File: src/rtl/s8sp_pkg.sv
// Shared constants for the S8SP instruction-fetch path: state encoding,
// data width, default halt opcode and the timeout-counter width helper.
package s8sp_pkg;

    localparam int DATA_W = 8;

    localparam logic [DATA_W-1:0] HALT_OP_DEF = 8'hFF;

    localparam logic [2:0] ST_IDLE = 3'd0;
    localparam logic [2:0] ST_REQ  = 3'd1;
    localparam logic [2:0] ST_LOAD = 3'd2;
    localparam logic [2:0] ST_EXEC = 3'd3;
    localparam logic [2:0] ST_HALT = 3'd4;
    localparam logic [2:0] ST_ERR  = 3'd5;

    // Bits needed to hold 0..max_wait, never less than one.
    function automatic int timeout_cnt_w(input int max_wait);
        return (max_wait < 2) ? 1 : $clog2(max_wait + 1);
    endfunction

endpackage

File: src/rtl/fetch_timeout_ctr.sv
// Counts consecutive request cycles without an acknowledge and flags the
// cycle in which the count reaches MAX_WAIT. MAX_WAIT=0 disables the flag.
module fetch_timeout_ctr
    import s8sp_pkg::*;
#(
    parameter int MAX_WAIT = 15
) (
    input  logic i_clk,
    input  logic i_rst_n,
    input  logic i_clear,
    input  logic i_en,
    output logic o_expired
);

    localparam int CW = timeout_cnt_w(MAX_WAIT);
    localparam logic [CW-1:0] LIMIT = CW'(MAX_WAIT);

    logic [CW-1:0] r_cnt;
    logic [CW-1:0] w_cnt_inc;

    assign w_cnt_inc = r_cnt + 1'b1;

    always_ff @(posedge i_clk) begin
        if (!i_rst_n || i_clear) begin
            r_cnt <= '0;
        end else if (i_en && (r_cnt != LIMIT)) begin
            r_cnt <= w_cnt_inc;
        end
    end

    // Fires in the cycle whose missing ack brings the count to MAX_WAIT, so the
    // FSM leaves after exactly MAX_WAIT unacknowledged request cycles.
    assign o_expired = (MAX_WAIT != 0) && i_en && (w_cnt_inc == LIMIT);

endmodule

File: src/rtl/ir_fetch_ctrl.sv
// S8SP instruction-fetch sequencer: owns the PC, runs the memory req/ack
// handshake, strobes the IR and hands instructions to execute.
module ir_fetch_ctrl
    import s8sp_pkg::*;
#(
    parameter int                ADDR_W   = 8,
    parameter logic [ADDR_W-1:0] RESET_PC = '0,
    parameter logic [DATA_W-1:0] HALT_OP  = HALT_OP_DEF,
    parameter int                MAX_WAIT = 15
) (
    input  logic              clk,
    input  logic              reset,
    input  logic              run,
    output logic              mem_req,
    output logic [ADDR_W-1:0] mem_addr,
    input  logic              mem_ack,
    input  logic [DATA_W-1:0] mem_rdata,
    output logic              load_ir,
    output logic [DATA_W-1:0] ir_data,
    output logic              ex_valid,
    input  logic              ex_done,
    input  logic              ex_branch,
    input  logic [ADDR_W-1:0] ex_target,
    output logic [ADDR_W-1:0] pc,
    output logic              halted,
    output logic              fetch_err
);

    logic [2:0]        r_state;
    logic [2:0]        w_state_nxt;
    logic [ADDR_W-1:0] r_pc;
    logic [DATA_W-1:0] r_ir;
    logic              w_expired;
    logic              w_enter_req;
    logic              w_cnt_en;

    always_comb begin
        w_state_nxt = r_state;
        case (r_state)
            ST_IDLE: if (run) w_state_nxt = ST_REQ;
            ST_REQ: begin
                // An ack in the last allowed cycle still wins over the timeout.
                if (mem_ack)        w_state_nxt = ST_LOAD;
                else if (w_expired) w_state_nxt = ST_ERR;
            end
            ST_LOAD: w_state_nxt = (r_ir == HALT_OP) ? ST_HALT : ST_EXEC;
            ST_EXEC: if (ex_done) w_state_nxt = run ? ST_REQ : ST_IDLE;
            ST_HALT, ST_ERR: w_state_nxt = r_state;
            default: w_state_nxt = ST_IDLE;
        endcase
    end

    assign w_enter_req = (w_state_nxt == ST_REQ) && (r_state != ST_REQ);
    assign w_cnt_en    = (r_state == ST_REQ) && !mem_ack;

    fetch_timeout_ctr #(
        .MAX_WAIT (MAX_WAIT)
    ) u_timeout (
        .i_clk     (clk),
        .i_rst_n   (reset),
        .i_clear   (w_enter_req),
        .i_en      (w_cnt_en),
        .o_expired (w_expired)
    );

    always_ff @(posedge clk) begin
        if (!reset) begin
            r_state <= ST_IDLE;
            r_pc    <= RESET_PC;
            r_ir    <= '0;
        end else begin
            r_state <= w_state_nxt;
            if ((r_state == ST_REQ) && mem_ack) begin
                r_ir <= mem_rdata;
            end
            // PC advances during LOAD, so execute already sees the next address.
            if (r_state == ST_LOAD) begin
                r_pc <= r_pc + 1'b1;
            end else if ((r_state == ST_EXEC) && ex_done && ex_branch) begin
                r_pc <= ex_target;
            end
        end
    end

    assign mem_req   = (r_state == ST_REQ);
    assign load_ir   = (r_state == ST_LOAD);
    assign ex_valid  = (r_state == ST_EXEC);
    assign halted    = (r_state == ST_HALT);
    assign fetch_err = (r_state == ST_ERR);
    assign mem_addr  = r_pc;
    assign pc        = r_pc;
    assign ir_data   = r_ir;

endmodule
File: config.mk
export PLATFORM = asap7
export DESIGN_NAME = ir_fetch_ctrl
export DESIGN_NICKNAME = d
export VERILOG_FILES = /design/src/rtl/s8sp_pkg.sv /design/src/rtl/fetch_timeout_ctr.sv /design/src/rtl/ir_fetch_ctrl.sv
export SDC_FILE = /design/constraint.sdc
export NUM_CORES = 1
export LEC_CHECK = 0
export BUFFER_PORTS_ARGS = -buffer_cell BUFx2_ASAP7_75t_R
export CAP_MARGIN = 20
export CORE_MARGIN = 2.5
export CORE_UTILIZATION = 35
export CORNER = TC
export CTS_CLUSTER_DIAMETER = 8
export DETAILED_ROUTE_END_ITERATION = 8
export GPL_ROUTABILITY_DRIVEN = 0
export SYNTH_ARGS = -nofsm -noshare
export SYNTH_HDL_FRONTEND = slang
export SYNTH_SLANG_ARGS = --single-unit
File: constraint.sdc
# times in ps, capacitances in fF
create_clock -name clk -period 489 [get_ports clk]
set_input_delay 48.9 -clock clk [delete_from_list [all_inputs] [get_ports clk]]
set_output_delay 48.9 -clock clk [all_outputs]
set_load 2 [all_outputs]
After elaboration in Yosys (flattened, before gate mapping)
Cells that the tools add are included.
- register bits after elaboration: 23
- output and inout bits: 29
- input bits: 22
- word-level logic and storage cells: 38
- multiplexer cells: 9
- $add $sub $neg: 2
- eq/ne operators: 10
- reduce and logical (&&, ||, !) cells: 13
- operators with widths (cell ; count):
    $mux W8 ; 2
    $mux W3 ; 5
    $pmux W3 S5 ; 1
    $add A8 B1 Y8 const B ; 1
    $eq A8 B8 Y1 const B ; 1
    $logic_and A1 B1 Y1 ; 7
    $eq A3 B1 Y1 const B ; 2
    $eq A3 B2 Y1 const B ; 2
    $eq A3 B3 Y1 const B ; 2
    $add A4 B1 Y4 const B ; 1
    $eq A4 B4 Y1 const B ; 1
    $ne A4 B4 Y1 const B ; 1
    $logic_not A3 Y1 ; 1
    $ne A3 B1 Y1 const B ; 1
    $logic_not A1 Y1 ; 2
    $reduce_bool A2 Y1 ; 1
    $reduce_or A2 Y1 ; 1
    $logic_or A1 B1 Y1 ; 1
    $mux W1 ; 1

Logic depth before layout (Yosys ltp)
Gate-level depths: netlist (run 1).
- depth after elaboration: 9
- gate-level depth with buffers: 6
- gate-level depth less buffers: 5

By module
From an unflattened synthesis (run 1), not the netlist that was laid out.
- cells, all modules: 164
- area, all modules: 19.770 um2
- modules (own cells, without submodules) (module ; times used ; cells each ; area each (um2) ; sequential area each (um2)):
    ir_fetch_ctrl ; 1 ; 141 ; 16.840 ; 5.540
    fetch_timeout_ctr ; 1 ; 23 ; 2.931 ; 1.166

Worst setup path before layout (run 1)
No wires, ideal clock.
- kind: flip-flop to flip-flop
- from: register r_pc[1], in the netlist mem_addr[1]
- to: register r_pc[6], in the netlist mem_addr[6]
- arrival: 243.9 ps
- path buffers: 0
- stages on the path, launching flop included: 5
- setup slack: 238.3 ps
- clock period less this slack: 250.7 ps
- setup time: 6.8 ps
- required time: 482.2 ps
- cell sequence: DFFHQNx1 > OR4x1 > OR4x2 > OR4x1 > OA211x2
- word-level cells in the longest chain between the ends: 2
- RTL lines (what ; RTL line ; source):
    start, declared ; ir_fetch_ctrl.sv:31 ; logic [ADDR_W-1:0] r_pc;
    start signal, assigned ; ir_fetch_ctrl.sv:78 ; r_pc <= r_pc + 1'b1;
    start signal, assigned ; ir_fetch_ctrl.sv:80 ; r_pc <= ex_target;
    $add A8 B1 Y8 ; ir_fetch_ctrl.sv:78 ;
    $mux W8 ; ir_fetch_ctrl.sv:77 ; if (r_state == ST_LOAD) begin
Every way passes these cells.
A chain may end at the register's enable or synchronous reset.

Worst setup path after layout (run 1)
- from: register r_state[0]
- to: output load_ir
- word-level cells in the longest chain between the ends: 1
- RTL lines (what ; RTL line ; source):
    start, declared ; ir_fetch_ctrl.sv:29 ; logic [2:0] r_state;
    start signal, assigned ; ir_fetch_ctrl.sv:72 ; r_state <= w_state_nxt;
    $eq A3 B2 Y1 ; ir_fetch_ctrl.sv:86 ; assign load_ir = (r_state == ST_LOAD);
    end, declared ; ir_fetch_ctrl.sv:18 ; output logic load_ir,
Every way passes these cells.

==> results of run 1 <==
[logic make-up (layout without fill, tap and decap cells)]
logic type             count (synthesis)  in the layout
AND/OR/NAND/NOR                       51             51
buffers and inverters                 45             84
AO/OA/AOI/OAI                         42             42
flip-flops                            23             23
[routing by layer]
layer  global-route usage  up-vias  part of all wire
M5                0.01979        0             0.085
M7                      0        -                 0
M2                0.07272      792              0.37
M4                0.02514       26              0.13
M1                      -      628                 -
M3                0.06534       81              0.41
M6                      0        0                 0
[worst max-delay path: stages, from the launching register on]
cell      delay (ps)
DFFHQNx1          86
INVx1             31
OR3x1             39
INVx2             24
BUFx2             29
[worst max-delay path by stage]
stage / depth (start not counted) / start / endpoint
2_1_floorplan: 4 / mem_addr[1]$_SDFFE_PN0P_ / mem_addr[6]$_SDFFE_PN0P_
3_3_place_gp: 4 / r_state[2]$_SDFF_PN0_ / mem_addr[5]$_SDFFE_PN0P_
3_5_place_dp: 4 / r_state[2]$_SDFF_PN0_ / mem_addr[5]$_SDFFE_PN0P_
4_1_cts: 4 / r_state[0]$_SDFF_PN0_ / load_ir
5_1_grt: 4 / r_state[0]$_SDFF_PN0_ / load_ir
6_report: 4 / r_state[0]$_SDFF_PN0_ / load_ir
[power by group through the flow]
stage                     combinational (uW)  clock (uW)  sequential, uW
after floorplan                         19.1           0            64.1
after global placement                  24.6           0            65.6
after detailed placement                24.7           0            65.6
final                                   24.4        33.1            63.0
after CTS                               24.8        33.7            63.0
after global routing                    25.8        34.9            63.3
[flip-flops by register name, summed over array words and instances (netlist names)]
signal           flops
r_state              3
u_timeout.r_cnt      4
ir_data              8
mem_addr             8
[metrics by stage]
step	power, uW	instance area (sq um)
after global routing	124.0	23.50
after CTS	121.5	23.50
after floorplan	83.23	19.03
final	120.5	23.50
after detailed placement	90.31	23.08
after global placement	90.14	23.08
[layout by cell type (no fill, tap or decap)]
cell	Yosys	final
OR3x1	6	6
AO21x1	4	4
OAI22x1	1	1
NOR3x1	2	2
AO221x1	1	1
OAI21x1	3	3
OR2x2	10	10
INVx2	1	1
OA211x2	13	13
AND2x2	8	8
OR5x1	2	2
BUFx2	14	53
INVx1	29	29
AO22x1	2	2
AND3x1	5	5
NAND2x1	4	4
OR4x2	1	1
BUFx10	0	1
OA21x2	5	5
OA22x2	1	1
OA31x2	1	1
OR4x1	9	9
AO32x1	4	4
AND4x1	1	1
DFFHQNx1	23	23
NOR2x1	3	3
AOI211x1	2	2
AOI21x1	5	5
[final cells by class]
| class | count | area share |
|---|---|---|
| sequential | 23 | 0.2854 |
| tap | 52 | 0.06452 |
| clock buffer | 4 | 0.01799 |
| timing repair buffer | 50 | 0.1551 |
| multi-input combinational | 93 | 0.4206 |
| inverter | 30 | 0.05645 |
==> impl_metrics.ini, run 1 <==
[sta]
worst_slew_pin_slew_ps = 73.50
fin_ws_ps = 179.9
max_freq_ghz = 3.235
setup_viol = 0
final_hold_viol_count = 0
rsz0062_at_grt = no
period_minus_slack_ps = 309.1
fin_skew_ps = 4.933
setup_tns_ps = 0
whs_ps = 23.62
slew_viol_final = 0
period_share = 0.6322
max_slew_margin = 0.7703

[cells_and_area]
post-route-util = 0.4593
area_growth_pct = 23.52
nets = 223
seqCellArea_sq_um = 6.707
multi_input_area_sq_um = 9.885
post_layout_nonfiller_instances = 252
antenna_cells = 0
fillers = 285
layout-drive-gt1-share = 0.4700

[grt]
grt_pass1_wl_um = 732
grt.total_usage = 0.03703
grt_max_degree = 20
grt_pass1_vias = 1526
overflow = 0

[yosys]
synth_seq_area_share = 0.3525
synth_comb_area_leader = compound AO/OA/AOI/OAI gates
synthCells = 161
ys_ff_latch = 23
synth.top_cells.by_count = INVx1 (29), DFFHQNx1 (23), BUFx2 (14), OA211x2 (13), OR2x2 (10)
async_reset_ff_frac = 0
synth_compound_area_frac = 0.2651
yosysTopAreaCellShare = 0.3525
synth_ff_type = DFFHQNx1
synth_fp_nets = 183
yosysTopAreaCell = DFFHQNx1
yosys.area_share.simple = 0.2544
synth.most_common_cell = INVx1
postSynthAreaPerCell_sq_um = 0.1182
ys_types = 28
synth_area_leaders = DFFHQNx1 (35%), OA211x2 (8.0%), INVx1 (6.7%), BUFx2 (5.4%), OR4x1 (4.8%)
syn_area_sq_um = 19.03
synth_xor_area_frac = 0
synth_warnings = 1
synth_adder_area_share = 0

[detailed_routing]
wl_m4_um = 63
route.antenna.remaining_nets = 0
first_iter_violations = 63
viasPerCell = 6.060
drc = 0
routedWlPerCell_um = 1.909
vias = 1527
detail_route.wirelength_um = 481
wl_m3_um = 196
drtPass1Iterations = 4
wl_m2_um = 178

[cts]
htreeDepth = 1
ctsHoldBuffers = 0
cts_tree = done
post-cts-setup-buffers = 0
cts_buffer_depth = 2
cts.sinks = 23
clk_latency_ps = 51
cts_buffers = 3
cts_root_buf = BUFx2
post_cts_resized = 0
clkTransAtPathRegs_ps = 43

[setup_path]
crit_arrival_ps = 260
r2r-start = r_state[2]$_SDFF_PN0_
cp-start-kind = flop
crit_fanout = 10
worst_r2r_path_depth = 4
crit_required_ps = 440
end_kind = output port
r2r_end = mem_addr[5]$_SDFFE_PN0P_
criticalPathCategory = flop to output port
r2r_slack_ps = 211

[pwr]
p_leak_uw = 0.02142
switching_share = 0.2811
ir_worst_vdd_uv = 954.3
p_switching_uw = 33.88
p_int_uw = 86.61
p_per_area_mw_per_mm2 = 5127
p_comb_frac = 0.203
seqPwrFrac = 0.523
clockPowerShare = 0.275

[place]
placed_cells = 248
dp_hpwl_um = 398.5
portBuffers = 50
dp_slack_ps = 216.4

[die]
pin_count = 51
die-area_sq_um = 153.1
std_cell_rows = 26
initial_core_util = 0.3718
fp.dieH_um = 12.37
fp.dieW_um = 12.37
core_sq_um = 51.18

[hold_path]
min_from = ex_target[5]
hold_end = mem_addr[5]$_SDFFE_PN0P_
worstHoldPathType = input port to flop
hold_depth = 3

[outcome]
outcome = finished, final reports clean

[run]
cap_violations = 0
(Power assumes the default switching activity.)
==> run 2: changes to the inputs <==
==> constraint.sdc (replaced) <==
# times in ps, capacitances in fF
create_clock -name clk -period 260 [get_ports clk]
set_input_delay 26 -clock clk [delete_from_list [all_inputs] [get_ports clk]]
set_output_delay 26 -clock clk [all_outputs]
set_load 2 [all_outputs]
==> impl_metrics.ini, run 2 (synthesis gave the netlist of run 1 again) <==
[cts]
htreeDepth = 1
clk_latency_ps = 49
cts.sinks = 23
post_cts_resized = 0
clkTransAtPathRegs_ps = 41
cts_buffers = 3
cts_root_buf = BUFx2
cts_tree = done
cts_buffer_depth = 2

[setup_path]
end_kind = output port
crit_fanout = 7
criticalPathCategory = flop to output port
worst_r2r_path_depth = 7
crit_arrival_ps = 223
crit_required_ps = 234
cp-start-kind = flop

[cells_and_area]
seqCellArea_sq_um = 6.707
layout-drive-gt1-share = 0.4952
post-route-util = 0.4761
area_growth_pct = 28.05
fillers = 289
most-common-layout-cells = BUFx2 (54), INVx1 (29), DFFHQNx1 (23), OA211x2 (13), OR2x2 (10)
final_common_cell = BUFx2
antenna_cells = 0
nets = 233
multi_input_area_sq_um = 9.885

[sta]
max_slew_margin = 0.7784
worst_slew_pin_slew_ps = 70.91
final_hold_viol_count = 0
slew_viol_final = 0
rsz0062_at_grt = no
period_minus_slack_ps = 249.1
setup_viol = 0
period_share = 0.9579
setup_tns_ps = 0
fin_skew_ps = 4.591
max_freq_ghz = 4.015

[detailed_routing]
drc = 0
first_iter_violations = 72
wl_m2_um = 185
wl_m4_um = 61
wl_m3_um = 186
route.antenna.remaining_nets = 0
viasPerCell = 5.943
detail_route.wirelength_um = 474
routedWlPerCell_um = 1.809
vias = 1557
drtPass1Iterations = 2

[pwr]
ir_worst_vdd_uv = 2386
p_leak_uw = 0.02317
p_per_area_mw_per_mm2 = 9373
total_power_uw = 228.4

[run]
cap_violations = 0

[grt]
grt_pass1_vias = 1527
grt_pass1_wl_um = 730
grt.total_usage = 0.03735
overflow = 0
grt_max_degree = 20

[hold_path]
hold_depth = 3
worstHoldPathType = input port to flop

[place]
dp_hpwl_um = 393.4
portBuffers = 50

[die]
core_sq_um = 51.18
fp.dieW_um = 12.37
fp.dieH_um = 12.37
die-area_sq_um = 153.1
initial_core_util = 0.3718
pin_count = 51
std_cell_rows = 26

[outcome]
outcome = finished, final reports clean
## run 2: cell types whose count changed in the layout (fill, tap and decap cells not counted)
| cell | delta |
|---|---|
| BUFx2 | +1 |
| BUFx3 | +9 |
## run 2: cell type report
| type | instances | area share |
|---|---|---|
| sequential | 23 | 0.2753 |
| clock buffer | 4 | 0.01735 |
| timing repair buffer | 60 | 0.1849 |
| tap | 52 | 0.06224 |
| multi-input combinational | 93 | 0.4057 |
| inverter | 30 | 0.05446 |
## run 2: per-stage QoR
step | cells | setup slack [ps] | hold WS (ps) | instance area (sq um)
detailed placement | 255 | 21.54 | 60.66 | 23.69
CTS | 261 | 9.727 | 5.049 | 24.28
global route | 262 | 0.06423 | 1.782 | 24.36
floorplan | 161 | 9.322 | 39.92 | 19.03
finish | 262 | 10.95 | 6.221 | 24.36
global placement | 255 | 23.49 | 60.06 | 23.69
## run 2: final timing paths
| kind | to | slack (ps) | from |
|---|---|---|---|
| max reg2reg | r_state[0]$_SDFF_PN0_ | 11 | r_state[2]$_SDFF_PN0_ |
| min | mem_addr[3]$_SDFFE_PN0P_ | 6 | ex_target[3] |
| max | ex_valid | 11 | r_state[1]$_SDFF_PN0_ |
| min reg2reg | u_timeout.r_cnt[3]$_SDFFE_PP0P_ | 66 | u_timeout.r_cnt[3]$_SDFFE_PP0P_ |
## run 2: worst max-delay path: stages, from the launching register on
cell,delay (ps)
DFFHQNx1,77
BUFx3,33
NOR2x1,18
AND2x2,24
BUFx2,20
## run 2: power by group
group / switching [uW] / internal, uW
logic: 25.9 / 25.3
registers: 4.31 / 112
clock network: 32.6 / 28.1
## run 2: layer usage
layer,share of wire,GRT usage
M7,0,0
M6,0,0
M5,0.086,0.01952
M4,0.13,0.02672
M3,0.39,0.06394
M2,0.39,0.07479
## run 2: what timing repair did
item,CTS,global route
setup endpoints to repair,1,1
endpoints found under the hold margin,1,0
setup buffers,1,1
hold buffers,1,0
==> run 3: changes to the inputs <==
--- a/config.mk
+++ b/config.mk
@@ -10,7 +10,6 @@
 export CORE_MARGIN = 2.5
 export CORE_UTILIZATION = 35
 export CORNER = TC
-export CTS_CLUSTER_DIAMETER = 8
 export DETAILED_ROUTE_END_ITERATION = 8
 export GPL_ROUTABILITY_DRIVEN = 0
 export SYNTH_ARGS = -nofsm -noshare
==> constraint.sdc (replaced) <==
# times in ps, capacitances in fF
create_clock -name clk -period 217 [get_ports clk]
set_input_delay 21.7 -clock clk [delete_from_list [all_inputs] [get_ports clk]]
set_output_delay 21.7 -clock clk [all_outputs]
set_load 2 [all_outputs]
==> impl_metrics.ini, run 3 (synthesis gave the netlist of run 1 again) <==
[outcome]
outcome = finished with violations
violations = setup timing

[detailed_routing]
vias = 1626
drtPass1Iterations = 4
wl_m4_um = 68
drc = 0
wl_m3_um = 202
wl_m2_um = 184
detail_route.wirelength_um = 501
route.antenna.remaining_nets = 0
first_iter_violations = 31
routedWlPerCell_um = 1.783
viasPerCell = 5.786

[sta]
period_minus_slack_ps = 247.9
slew_viol_final = 0
max_freq_ghz = 4.033
final_hold_viol_count = 0
max_slew_margin = 0.8157
fin_skew_ps = 4.580
whs_ps = 2.583
rsz0062_at_grt = yes
fin_ws_ps = -30.93
worst_slew_pin_slew_ps = 58.99
setup_viol = 28
period_share = 1.143

[setup_path]
r2r_end = r_state[0]$_SDFF_PN0_
cp-start-kind = flop
crit_arrival_ps = 226
end_kind = output port
r2r-start = r_state[2]$_SDFF_PN0_
crit_fanout = 3
worst_r2r_path_depth = 8
crit_required_ps = 195
criticalPathCategory = flop to output port
r2r_slack_ps = -30

[pwr]
p_per_area_mw_per_mm2 = 10900
p_leak_uw = 0.02834
ir_worst_vdd_uv = 3530
total_power_uw = 292.5

[cells_and_area]
fillers = 301
final_common_cell = BUFx2
area_growth_pct = 41.07
layout-drive-gt1-share = 0.5590
most-common-layout-cells = BUFx2 (49), INVx1 (27), BUFx3 (26), DFFHQNx1 (23), OA211x2 (13)
antenna_cells = 0
nets = 252

[place]
portBuffers = 50
dp_hpwl_um = 409.8

[hold_path]
min_from = ex_target[3]
hold_end = mem_addr[3]$_SDFFE_PN0P_
hold_depth = 3
worstHoldPathType = input port to flop

[grt]
grt_max_degree = 19
grt_pass1_wl_um = 769
overflow = 0
grt.total_usage = 0.03912
grt_pass1_vias = 1617

[cts]
cts_buffer_depth = 2
cts_tree = done
cts.sinks = 23
cts_root_buf = BUFx2
clk_latency_ps = 50
clkTransAtPathRegs_ps = 42
htreeDepth = 1
cts_buffers = 3

[die]
fp.dieH_um = 12.37
die-area_sq_um = 153.1
std_cell_rows = 26
core_sq_um = 51.18
pin_count = 51
initial_core_util = 0.3718
fp.dieW_um = 12.37

[run]
cap_violations = 0
run 3: cell types whose count changed in the layout (fill, tap and decap cells not counted), sizes merged:
cell  previous run  this run
BUF             64        83
run 3: routing by layer:
metal,GRT usage,share of wire,vias up
M1,-,-,686
M2,0.07571,0.37,837
M3,0.06853,0.40,79
M4,0.02776,0.14,24
M5,0.02166,0.090,0
M6,0,0,0
M7,0,0,-
run 3: area by class of cell:
class                   instances  area, sq um  share of cell area
multi-input cells              93        10.19              0.3797
flip-flops and latches         23        6.707              0.2499
repair buffers                 79        6.648              0.2477
well taps                      52        1.516             0.05649
inverters                      30        1.356             0.05052
clock buffers                   4       0.4228             0.01575
run 3: worst max-delay path, stage by stage, from the launching register on:
cell and delay, ps:
DFFHQNx1 65, INVx2 14, BUFx6f 19, OR3x1 32
INVx2 14, BUFx6f 18, BUFx6f 15
run 3: worst max path at each step:
stage / startpoint / slack [ps] / end
6_report: r_state[2]$_SDFF_PN0_ / -31 / load_ir
5_1_grt: r_state[2]$_SDFF_PN0_ / -39 / load_ir
4_1_cts: r_state[2]$_SDFF_PN0_ / -30 / load_ir
3_5_place_dp: mem_addr[3]$_SDFFE_PN0P_ / -16 / mem_addr[6]$_SDFFE_PN0P_
3_3_place_gp: mem_addr[3]$_SDFFE_PN0P_ / -15 / mem_addr[6]$_SDFFE_PN0P_
2_1_floorplan: mem_addr[0]$_SDFFE_PN0P_ / -25 / mem_addr[6]$_SDFFE_PN0P_
run 3: timing repair:
item | in CTS | in global routing
pin swaps | 16 | 3
endpoints found under the setup margin | 24 | 28
endpoints found under the hold margin | 1 | 0
gates cloned | 0 | 0
hold buffers | 1 | 0
setup buffers | 8 | 2
resized for setup | 14 | 2
run 3: stage by stage:
step	TNS [ps]	util	cell area (sq um)	instances	setup slack (ps)
finish	-448.2	0.5245	26.84	281	-30.93
global route	-609.9	0.5245	26.84	281	-39.27
CTS	-376.5	0.5188	26.55	279	-30.11
detailed placement	-120.9	0.4866	24.90	266	-16.35
global placement	-87.82	0.4866	24.90	266	-14.75
floorplan	-103.3	-	19.14	161	-24.86
run 3: power breakdown:
part	switching (uW)	internal, uW
Sequential	4.99	134
Clock	39.9	33.6
Combinational	35.3	44.3
Total	80.1	212
